**src/rtl/adder_pkg.sv**
```systemverilog
// rtl/adder_pkg.sv - shared defaults and stage-count helper for the pipelined adder
package adder_pkg;

    localparam int DEFAULT_WIDTH = 8;
    localparam int DEFAULT_CHUNK = 4;

    // Guards the division so a bad CHUNK reaches the top-level elaboration check cleanly
    function automatic int adder_stages(input int width, input int chunk);
        return (chunk < 1) ? 1 : width / chunk;
    endfunction

endpackage

```
**src/rtl/chunk_adder.sv**
```systemverilog
// rtl/chunk_adder.sv - combinational CHUNK-bit ripple adder built from full_adder cells
module chunk_adder
    import adder_pkg::*;
#(
    parameter int CHUNK = DEFAULT_CHUNK
) (
    input  logic [CHUNK-1:0] a_i,
    input  logic [CHUNK-1:0] b_i,
    input  logic             ci_i,
    output logic [CHUNK-1:0] s_o,
    output logic             co_o,
    output logic             c_msb_o
);

    logic [CHUNK:0] carry;

    assign carry[0] = ci_i;

    for (genvar i = 0; i < CHUNK; i++) begin : g_bit
        full_adder u_fa (
            .a_i  (a_i[i]),
            .b_i  (b_i[i]),
            .ci_i (carry[i]),
            .s_o  (s_o[i]),
            .co_o (carry[i+1])
        );
    end

    assign co_o    = carry[CHUNK];
    // Carry into the top bit of this chunk; the last stage uses it for signed overflow
    assign c_msb_o = carry[CHUNK-1];

endmodule

```
**src/rtl/full_adder.sv**
```systemverilog
// rtl/full_adder.sv - single-bit full adder cell
module full_adder (
    input  logic a_i,
    input  logic b_i,
    input  logic ci_i,
    output logic s_o,
    output logic co_o
);

    assign s_o  = a_i ^ b_i ^ ci_i;
    assign co_o = (a_i & b_i) | (ci_i & (a_i ^ b_i));

endmodule

```
**src/rtl/pipelined_adder.sv**
```systemverilog
// rtl/pipelined_adder.sv - WIDTH-bit adder pipelined as CHUNK-bit ripple slices with valid/ready
module pipelined_adder
    import adder_pkg::*;
#(
    parameter int WIDTH = DEFAULT_WIDTH,
    parameter int CHUNK = DEFAULT_CHUNK
) (
    input  logic             clk,
    input  logic             rst,
    input  logic             in_valid,
    output logic             in_ready,
    input  logic [WIDTH-1:0] a,
    input  logic [WIDTH-1:0] b,
    input  logic             ci,
    output logic             out_valid,
    input  logic             out_ready,
    output logic [WIDTH-1:0] s,
    output logic             co,
    output logic             ovf
);

    localparam int STAGES = adder_stages(WIDTH, CHUNK);

    if (CHUNK < 1) begin : g_chunk_check
        $error("pipelined_adder: CHUNK must be at least 1");
    end else if (WIDTH % CHUNK != 0) begin : g_width_check
        $error("pipelined_adder: WIDTH must be a multiple of CHUNK");
    end

    logic             vld_q   [STAGES];
    logic             vld_d   [STAGES];
    logic [WIDTH-1:0] a_q     [STAGES];
    logic [WIDTH-1:0] a_d     [STAGES];
    logic [WIDTH-1:0] b_q     [STAGES];
    logic [WIDTH-1:0] b_d     [STAGES];
    logic [WIDTH-1:0] sum_q   [STAGES];
    logic [WIDTH-1:0] sum_d   [STAGES];
    logic             c_q     [STAGES];
    logic             c_d     [STAGES];
    logic             msb_c_q;
    logic             msb_c_d;

    logic [WIDTH-1:0] src_a   [STAGES];
    logic [WIDTH-1:0] src_b   [STAGES];
    logic [WIDTH-1:0] src_sum [STAGES];
    logic             src_c   [STAGES];

    logic [CHUNK-1:0] ch_s    [STAGES];
    logic             ch_co   [STAGES];
    logic             ch_msb  [STAGES];

    logic stall;
    logic advance;

    assign stall    = vld_q[STAGES-1] && !out_ready;
    assign advance  = !stall;
    assign in_ready = !stall;

    // Stage k reads the skewed operands and partial sum held by stage k-1 (the ports for k=0)
    always_comb begin
        src_a[0]   = a;
        src_b[0]   = b;
        src_c[0]   = ci;
        src_sum[0] = '0;
        for (int k = 1; k < STAGES; k++) begin
            src_a[k]   = a_q[k-1];
            src_b[k]   = b_q[k-1];
            src_c[k]   = c_q[k-1];
            src_sum[k] = sum_q[k-1];
        end
    end

    for (genvar k = 0; k < STAGES; k++) begin : g_stage
        chunk_adder #(
            .CHUNK (CHUNK)
        ) u_chunk (
            .a_i     (src_a[k][k*CHUNK +: CHUNK]),
            .b_i     (src_b[k][k*CHUNK +: CHUNK]),
            .ci_i    (src_c[k]),
            .s_o     (ch_s[k]),
            .co_o    (ch_co[k]),
            .c_msb_o (ch_msb[k])
        );
    end

    always_comb begin
        vld_d[0] = in_valid;
        for (int k = 1; k < STAGES; k++) begin
            vld_d[k] = vld_q[k-1];
        end
        for (int k = 0; k < STAGES; k++) begin
            a_d[k]                     = src_a[k];
            b_d[k]                     = src_b[k];
            sum_d[k]                   = src_sum[k];
            sum_d[k][k*CHUNK +: CHUNK] = ch_s[k];
            c_d[k]                     = ch_co[k];
        end
        msb_c_d = ch_msb[STAGES-1];
    end

    always_ff @(posedge clk) begin
        if (rst) begin
            for (int k = 0; k < STAGES; k++) begin
                vld_q[k] <= 1'b0;
                a_q[k]   <= '0;
                b_q[k]   <= '0;
                sum_q[k] <= '0;
                c_q[k]   <= 1'b0;
            end
            msb_c_q <= 1'b0;
        end else if (advance) begin
            for (int k = 0; k < STAGES; k++) begin
                vld_q[k] <= vld_d[k];
                a_q[k]   <= a_d[k];
                b_q[k]   <= b_d[k];
                sum_q[k] <= sum_d[k];
                c_q[k]   <= c_d[k];
            end
            msb_c_q <= msb_c_d;
        end
    end

    assign out_valid = vld_q[STAGES-1];
    assign s         = sum_q[STAGES-1];
    assign co        = c_q[STAGES-1];
    assign ovf       = msb_c_q ^ c_q[STAGES-1];

endmodule

```
**config.mk**
```make
export PLATFORM = asap7
export DESIGN_NAME = pipelined_adder
export DESIGN_NICKNAME = d
export VERILOG_FILES = /design/src/rtl/adder_pkg.sv /design/src/rtl/chunk_adder.sv /design/src/rtl/full_adder.sv /design/src/rtl/pipelined_adder.sv
export SDC_FILE = /design/constraint.sdc
export NUM_CORES = 1
export LEC_CHECK = 0
export ABC_AREA = 1
export CAP_MARGIN = 10
export CORE_ASPECT_RATIO = 1.25
export CORE_MARGIN = 1.2
export CORE_UTILIZATION = 40
export CORNER = BC
export CTS_CLUSTER_DIAMETER = 50
export DETAILED_ROUTE_END_ITERATION = 8
export DONT_BUFFER_PORTS = 1
export GPL_TIMING_DRIVEN = 0
export SLEW_MARGIN = 10
export SYNTH_ARGS = -nofsm -noshare
export SYNTH_HDL_FRONTEND = slang
export SYNTH_SLANG_ARGS = --single-unit
```
**constraint.sdc**
```tcl
# times in ps, capacitances in fF
create_clock -name clk -period 190 [get_ports clk]
set_input_delay 38 -clock clk [delete_from_list [all_inputs] [get_ports clk]]
set_output_delay 38 -clock clk [all_outputs]
set_load 2 [all_outputs]
```
==> key figures, run 1 <==
STA
  – Clock Skew: 3.07 ps
  – Slew Limit Fails: 0
  – Final Hold Fails: 0
  – RSZ-0062 raised after global routing: yes
  – Max Freq: 4750 MHz
  – Worst slew margin: 0.845
  – Setup violations, final: 3
  – Final Critical Period: 211 ps
  – Slew at the pin with the worst max-slew slack: 49.6 ps
  – Period utilisation layout: 1.11
  – Setup WS post-layout: -20.7 ps

Die
  – Die H: just over 10 µm
  – Core area: 47.8 µm²
  – Initial Util: 0.426
  – Die Wd: roughly 8.8 µm
  – Std cell rows: 28
  – I/O pin cnt: 33
  – DIE AREA: slightly above 90 µm²

Route
  – DR vias: roughly 1,200
  – Routed Antenna Nets: 0
  – DRT Pass-1 Iters: 2
  – DRC violations left: 0
  – Vias per inst: 4.93
  – Routed wl M4: 28 µm
  – Highest routed metal layer: M5
  – Drt wl/cell: 1.32 µm
  – M2 Wirelength: 108 µm
  – WL M3: 153 µm
  – DRT iter0 DRCs: 28
  – Final WL: 310 µm

Logic synthesis
  – Area share of xor/xnor cells in the synthesized design: 0.00788
  – Syn_area_per_cell: approximately 0.13 µm²
  – Yosys warns: 1
  – Largest family of logic cells by synthesized area: simple AND/OR/NAND/NOR gates
  – Netlist cell types: 17
  – Synth Instances: 159
  – Area share of fa/ha/maj cells after synthesis: 0.0802
  – Netlist Area Pre-Place: 20.4 µm²
  – Cell type with the largest total area after synthesis: DFFHQNx1
  – Post-Syn Nets: 188
  – Area fraction in compound gates after synthesis: 0.0222
  – Synthesis-stage register bit count: 25
  – Sequential area share after synthesis: 0.358
  – Simple-Gate Fraction of Synth Area: 0.399
  – Largest cells by area after synthesis: DFFHQNx1 36%, NAND2x1 19%, NAND3x1 18%
  – Top-area cell type share of the netlist area: 0.358

Place
  – # port buffers: 0
  – Global placer's final weighted congestion: 0.493
  – Placed cell count: 215
  – Detail Placement HPWL: 245 µm
  – Post-DP Area: 22.0 µm²

GRT
  – Pin count of the biggest net entering global routing: 15
  – First-pass GRT wire length: 534 µm
  – All-Layer GR Usage: 0.0452
  – Vias in the first global route: 1,237
  – Gr ovfl total: 0

Min path
  – Hold Crit Depth: 2
  – Hold Startpoint: rst
  – Hold Path Sink: msb_c_q
  – Min-Delay Path Class: primary input to flip-flop

Pwr
  – Int Power: 0.313 mW
  – Pleak: 14.1 nW
  – Switch share: 0.303
  – Clock power frac: 0.267
  – Cell Pwr Density: 19,000 nW/µm²
  – Peak supply drop: 3.24 mV
  – Switching power total: 0.136 mW
  – Part of the power in combinational logic: 0.230
  – Sequential power share: 0.502

Clock network
  – Clk slew on worst S/H paths: ~33 ps
  – Sink Count: 25
  – CTS buffer count: 3
  – Clock latency on the worst-skew pair: ~37 ps
  – CTS tree: done
  – Max clock buf depth: 2
  – Clock H-tree levels: 1
  – Root Buffer: BUFx2

Worst setup path
  – CP Class: flip-flop to flip-flop
  – Setup crit end kind: flip-flop
  – R2r endpoint: sum_q[0][15]
  – CP Launch Type: flip-flop
  – CP bufs+invs: 5
  – CP max-delay cell: DFFHQNx1
  – Critical path peak fanout: 2
  – Crit-path max cell delay: approximately 43 ps
  – R2R cell count: 11
  – CP Cell Sequence: INVx2 -> FAx1 -> INVx1 -> FAx1 -> INVx1 -> FAx1 -> INVx1 -> FAx1 -> INVx1 -> NAND2x1 -> NAND2x1
  – R2R Setup Slk: -21 ps
  – Critical Path RT: about 220 ps
  – Worst path top cell family by delay: adder cells
  – RR Startpoint: b_q[0][4]
  – CP arrival: approximately 240 ps

Final layout
  – Antenna cell count: 0
  – Final instance area: 23.6 µm²
  – Fin nets: 208
  – Register area: 7.30 µm²
  – Layout Cells excl Fill: 234
  – Share of layout cells above drive strength 1: 0.208
  – Footprint of the multi-input gates: 10.4 µm²
  – Area delta synth->final: 16.2%
  – FILL cells: 276

Run status
  – Status: finished with violations
  – Failing checks: negative setup slack

Flow run
  – Max-cap viol count: 0
cells in the final DEF (no fill, tap or decap):
| cell type | synthesis | routed |
|---|---|---|
| OAI21x1 | 1 | 1 |
| INVx1 | 42 | 39 |
| NAND3x1 | 23 | 23 |
| BUFx6f | 3 | 3 |
| INVx4 | 1 | 1 |
| XOR2x2 | 1 | 1 |
| BUFx3 | 1 | 5 |
| OA21x2 | 1 | 1 |
| NAND2x1 | 44 | 44 |
| NAND2x2 | 3 | 3 |
| BUFx4f | 1 | 1 |
| FAx1 | 8 | 8 |
| BUFx2 | 1 | 15 |
| INVx2 | 1 | 4 |
| BUFx12 | 0 | 1 |
| DFFHQNx1 | 25 | 24 |
| AOI21x1 | 2 | 2 |
| NOR2x2 | 1 | 1 |
| DFFHQNx2 | 0 | 1 |
logic make-up after synthesis:
logic type | count (synthesis)
AOI/OAI and AO/OA | 4
DFF | 25
and+or+nand+nor | 71
xor gates and xnor gates | 1
adders and majority gates | 8
buffers and inverters | 50
timing repair:
item | CTS | global route
hold endpoints to repair | 10 | 1
pin swaps | 2 | 0
setup buffers | 3 | 1
resized for setup | 2 | 0
hold buffers | 10 | 1
setup endpoints to repair | 3 | 2
synth_stat cells, drive strengths merged:
| master | count |
|---|---|
| NAND2 | 47 |
| INV | 44 |
| DFFHQN | 25 |
| NAND3 | 23 |
| FA | 8 |
| BUF | 6 |
| AOI21 | 2 |
| NOR2 | 1 |
| OA21 | 1 |
| OAI21 | 1 |
| XOR2 | 1 |
power groups by stage:
stage	clock, mW	combinational, mW	sequential, mW
2_1_floorplan	0	0.0885	0.232
3_3_place_gp	0	0.0945	0.233
3_5_place_dp	0	0.0957	0.233
4_1_cts	0.122	0.104	0.226
5_1_grt	0.127	0.110	0.227
6_report	0.120	0.104	0.226
per-layer routing:
metal | track usage | up-vias
M1 | - | 475
M2 | 0.0816 | 606
M3 | 0.0937 | 53
M4 | 0.0234 | 19
M5 | 0.0220 | 0
M6 | 0 | 0
M7 | 0 | -
sequential cells by signal, indices dropped and copies added (netlist names):
signal   count
sum_q       12
msb_c_q      1
a_q          4
b_q          4
c_q          2
vld_q        2
final cells by class:
type                       count  area share
buffer                         6      0.0302
tap                           56      0.0691
sequential                    25       0.309
inverter                      44      0.0857
timing repair buffer          15      0.0487
clock buffer                   4      0.0191
multi-input combinational     84       0.438
worst max path at each step:
stage | cells after the start | from | endpoint
5_1_grt | 11 | b_q[0][4] | sum_q[0][15]
6_report | 11 | b_q[0][4] | sum_q[0][15]
4_1_cts | 11 | b_q[0][4] | sum_q[0][15]
3_5_place_dp | 11 | b_q[0][4] | sum_q[0][15]
3_3_place_gp | 11 | b_q[0][4] | sum_q[0][15]
2_1_floorplan | 11 | b_q[0][4] | sum_q[0][15]
stage by stage:
| stage | hold WS [ps] | worst slack, ps | TNS [ps] | util | power [mW] |
|---|---|---|---|---|---|
| 2_1_floorplan | 32.7 | -15.6 | -15.6 | - | 0.321 |
| 3_5_place_dp | 33.7 | -26.1 | -41.0 | 0.461 | 0.329 |
| 3_3_place_gp | 33.4 | -25.9 | -40.4 | 0.461 | 0.327 |
| 4_1_cts | 0.101 | -20.3 | -21.4 | 0.492 | 0.452 |
| 5_1_grt | 0.949 | -32.0 | -51.2 | 0.495 | 0.464 |
| 6_report | 2.42 | -20.7 | -22.2 | 0.495 | 0.450 |
No activity file was read; power rests on OpenSTA's default activity.
==> run 2, diff against run 1 <==
Settings changed: CORE_ASPECT_RATIO 1.25 to 1.5, SYNTH_HIERARCHICAL set to 1, SYNTH_MINIMUM_KEEP_SIZE set to 0.
==> run 2 against run 1 <==
Clock power shrank 27%. Highest routed layer unchanged. Sequential power is essentially flat. Synthesized area grew 2.0%. Via count shrank 0.35%. Total power shrank 4.1%. Critical path depth is the same. Fmax shrank 6.6%. Combinational power grew 13%. The flow still finishes with violations (negative setup slack). Register-to-register slack lost 15 ps. Routed wire length shrank 1.3%. Die area grew 2.0%.
==> key figures, run 2 <==
Worst setup path
  – Crit-path max cell delay: 45 ps
  – CP Cell Sequence: INVx2 -> FAx1 -> INVx3 -> FAx1 -> INVx3 -> FAx1 -> INVx3 -> FAx1 -> INVx3 -> NAND2x1 -> NAND2x1
  – Critical Path RT: 218 ps
  – CP Launch Type: flip-flop
  – CP max-delay cell: FAx1
  – CP Class: flip-flop to flip-flop
  – CP arrival: 254 ps
  – Critical path peak fanout: 2
  – Setup crit end kind: flip-flop

Final layout
  – FILL cells: approximately 280
  – Fin nets: 210
  – Max reg flops: 12
  – Area delta synth->final: 17.1%
  – Most frequent cells in the layout: 45 x NAND2x1, 24 x DFFHQNx1, 23 x INVx1, 23 x NAND3x1
  – Share of layout cells above drive strength 1: 0.300
  – Antenna cell count: 0
  – Largest reg by FF count: sum_q
  – Post-layout util: 0.482
  – Footprint of the multi-input gates: 10.3 µm²
  – Register area: 7.30 µm²
  – Most common cell after layout, fill and taps aside: NAND2x1
  – Layout Cells excl Fill: 244
  – Regs by FF count: sum_q x12, a_q x4, b_q x4

STA
  – Slew at the pin with the worst max-slew slack: 50.4 ps
  – Worst slew margin: 0.842
  – Clock Skew: ~3.0 ps
  – Setup WS post-layout: -35.7 ps
  – RSZ-0062 raised after global routing: yes
  – Slew Limit Fails: 0
  – Final Hold Fails: 0
  – Final Critical Period: 226 ps
  – Setup violations, final: 3
  – Post-Route Setup TNS: -39.1 ps
  – Period utilisation layout: 1.19
  – Max Freq: ~4400 MHz

GRT
  – Gr ovfl total: 0
  – Pin count of the biggest net entering global routing: 14
  – All-Layer GR Usage: 0.0444
  – M2 GRT Util: 0.0873
  – First-pass GRT wire length: 519 µm
  – M3 usage: 0.0852
  – Busiest metal layer after global routing: M2
  – Global-route track usage on M4: 0.0192
  – Vias in the first global route: 1,165

Pwr
  – Peak supply drop: ~7.5 mV
  – Cell Pwr Density: between 15,000 and 20,000 nW/µm²
  – Clock power frac: 0.204
  – Switching power total: 0.141 mW
  – Sequential power share: 0.523
  – Pleak: 14.5 nW
  – Switch share: 0.327
  – Int Power: around 0.29 mW
  – Part of the power in combinational logic: 0.272

Logic synthesis
  – Most frequent cell after synthesis: NAND2x1
  – Yosys warns: 42
  – Cell type with the largest total area after synthesis: DFFHQNx1
  – Post-Syn Nets: approximately 190
  – Top-area cell type share of the netlist area: 0.351
  – Synth Instances: 159
  – Syn_area_per_cell: 0.131 µm²
  – Synth Flop Type: DFFHQNx1
  – Largest cells by area after synthesis: DFFHQNx1 35%, NAND2x1 19%, NAND3x1 18%
  – Synthesis-stage register bit count: 25
  – Async S/R FF share, synth: 0
  – Sequential area share after synthesis: 0.351
  – Netlist Area Pre-Place: about 21 µm²
  – Netlist cell types: 18
  – Synth top cells by count: 45 x NAND2x1, 26 x INVx1, 25 x DFFHQNx1

Run status
  – Status: finished with violations
  – Failing checks: negative setup slack

Route
  – DRT Pass-1 Iters: 2
  – DRT iter0 DRCs: 35
  – Final WL: between 300 and 400 µm
  – Drt wl/cell: between 1 and 1.5 µm
  – DR vias: ~1,100
  – Vias per inst: 4.71
  – Routed Antenna Nets: 0
  – DRC violations left: 0

Clock network
  – Clock latency on the worst-skew pair: about 37 ps
  – Sink Count: 25
  – CTS buffer count: 3
  – Max clock buf depth: 2
  – CTS tree: done
  – Root Buffer: BUFx2
  – Clk slew on worst S/H paths: 31 ps
  – Clock H-tree levels: 1

Die
  – DIE AREA: between 90 and 100 µm²
  – I/O pin cnt: 33
  – Initial Util: 0.412
  – Std cell rows: 32
  – Die Wd: approximately 8.3 µm
  – Die H: around 11 µm
  – Core area: 50.4 µm²

Min path
  – Min-Delay Path Class: primary input to flip-flop

Place
  – Placed cell count: roughly 220
  – Detail Placement HPWL: 243 µm
  – # port buffers: 0
  – Global placer's final weighted congestion: 0.471

Flow run
  – Max-cap viol count: 0
-- run 2: stage by stage --
step / total power, mW / worst slack, ps / instance area [µm²] / hold slack (ps)
2_1_floorplan: 0.333 / -31.0 / 20.8 / 32.7
3_3_place_gp: 0.340 / -38.5 / 22.7 / 33.1
3_5_place_dp: 0.341 / -38.4 / 22.7 / 33.6
4_1_cts: 0.433 / -36.2 / 24.1 / 1.25
5_1_grt: 0.447 / -43.9 / 24.3 / 1.55
6_report: 0.431 / -35.7 / 24.3 / 2.98
-- run 2: final timing paths --
check	to	startpoint	depth (start not counted)	slack, ps
worst min register to register	sum_q[0][11]	sum_q[0][3]	3	49
worst max register to register	sum_q[0][15]	b_q[0][4]	11	-36
worst max-delay path	sum_q[0][15]	b_q[0][4]	11	-36
worst min-delay path	msb_c_q	rst	2	3
-- run 2: logic make-up after synthesis --
family	after synthesis	share of synthesized area
AND/OR/NAND/NOR	71	0.388
buffers and inverters	50	0.152
flip-flops	25	0.351
adder cells (fa/ha/maj)	8	0.0787
AO/OA/AOI/OAI	4	0.0218
XOR/XNOR	1	0.00772
-- run 2: layer usage --
metal  wire length, µm  vias to the layer above
M5                  24                        0
M6                   0                        0
M4                  23                       24
M7                   0                        -
M1                   -                      479
M2                 112                      595
M3                 145                       51
-- run 2: final cells by class --
| type | instances | share of cell area |
|---|---|---|
| multi-input cells | 84 | 0.424 |
| well taps | 64 | 0.0768 |
| clock buffers | 4 | 0.0120 |
| flip-flops and latches | 25 | 0.301 |
| repair buffers | 17 | 0.0546 |
| plain buffers | 6 | 0.0294 |
| inverters | 44 | 0.103 |
-- run 2: worst max-delay path, delay by kind of cell, from the launching register on --
family                     cells  cell delay (ps)
buffers and inverters          5               44
and+or+nand+nor                2               16
DFF                            1               43
adders and majority gates      4              112
-- run 2: power by group through the flow --
stage	combinational (mW)	clock, mW	sequential, mW
after floorplan	0.101	0	0.232
after global placement	0.107	0	0.233
after detailed placement	0.108	0	0.233
after CTS	0.117	0.0903	0.226
after global routing	0.124	0.0962	0.227
final	0.117	0.0881	0.226
-- run 2: what timing repair did --
action / in CTS / in global routing
setup endpoints to repair: 4 / 3
hold buffers: 10 / 1
pin swaps: 1 / 0
setup buffers: 4 / 2
cloned: 0 / 0
resized for setup: 2 / 0
hold endpoints to repair: 10 / 1
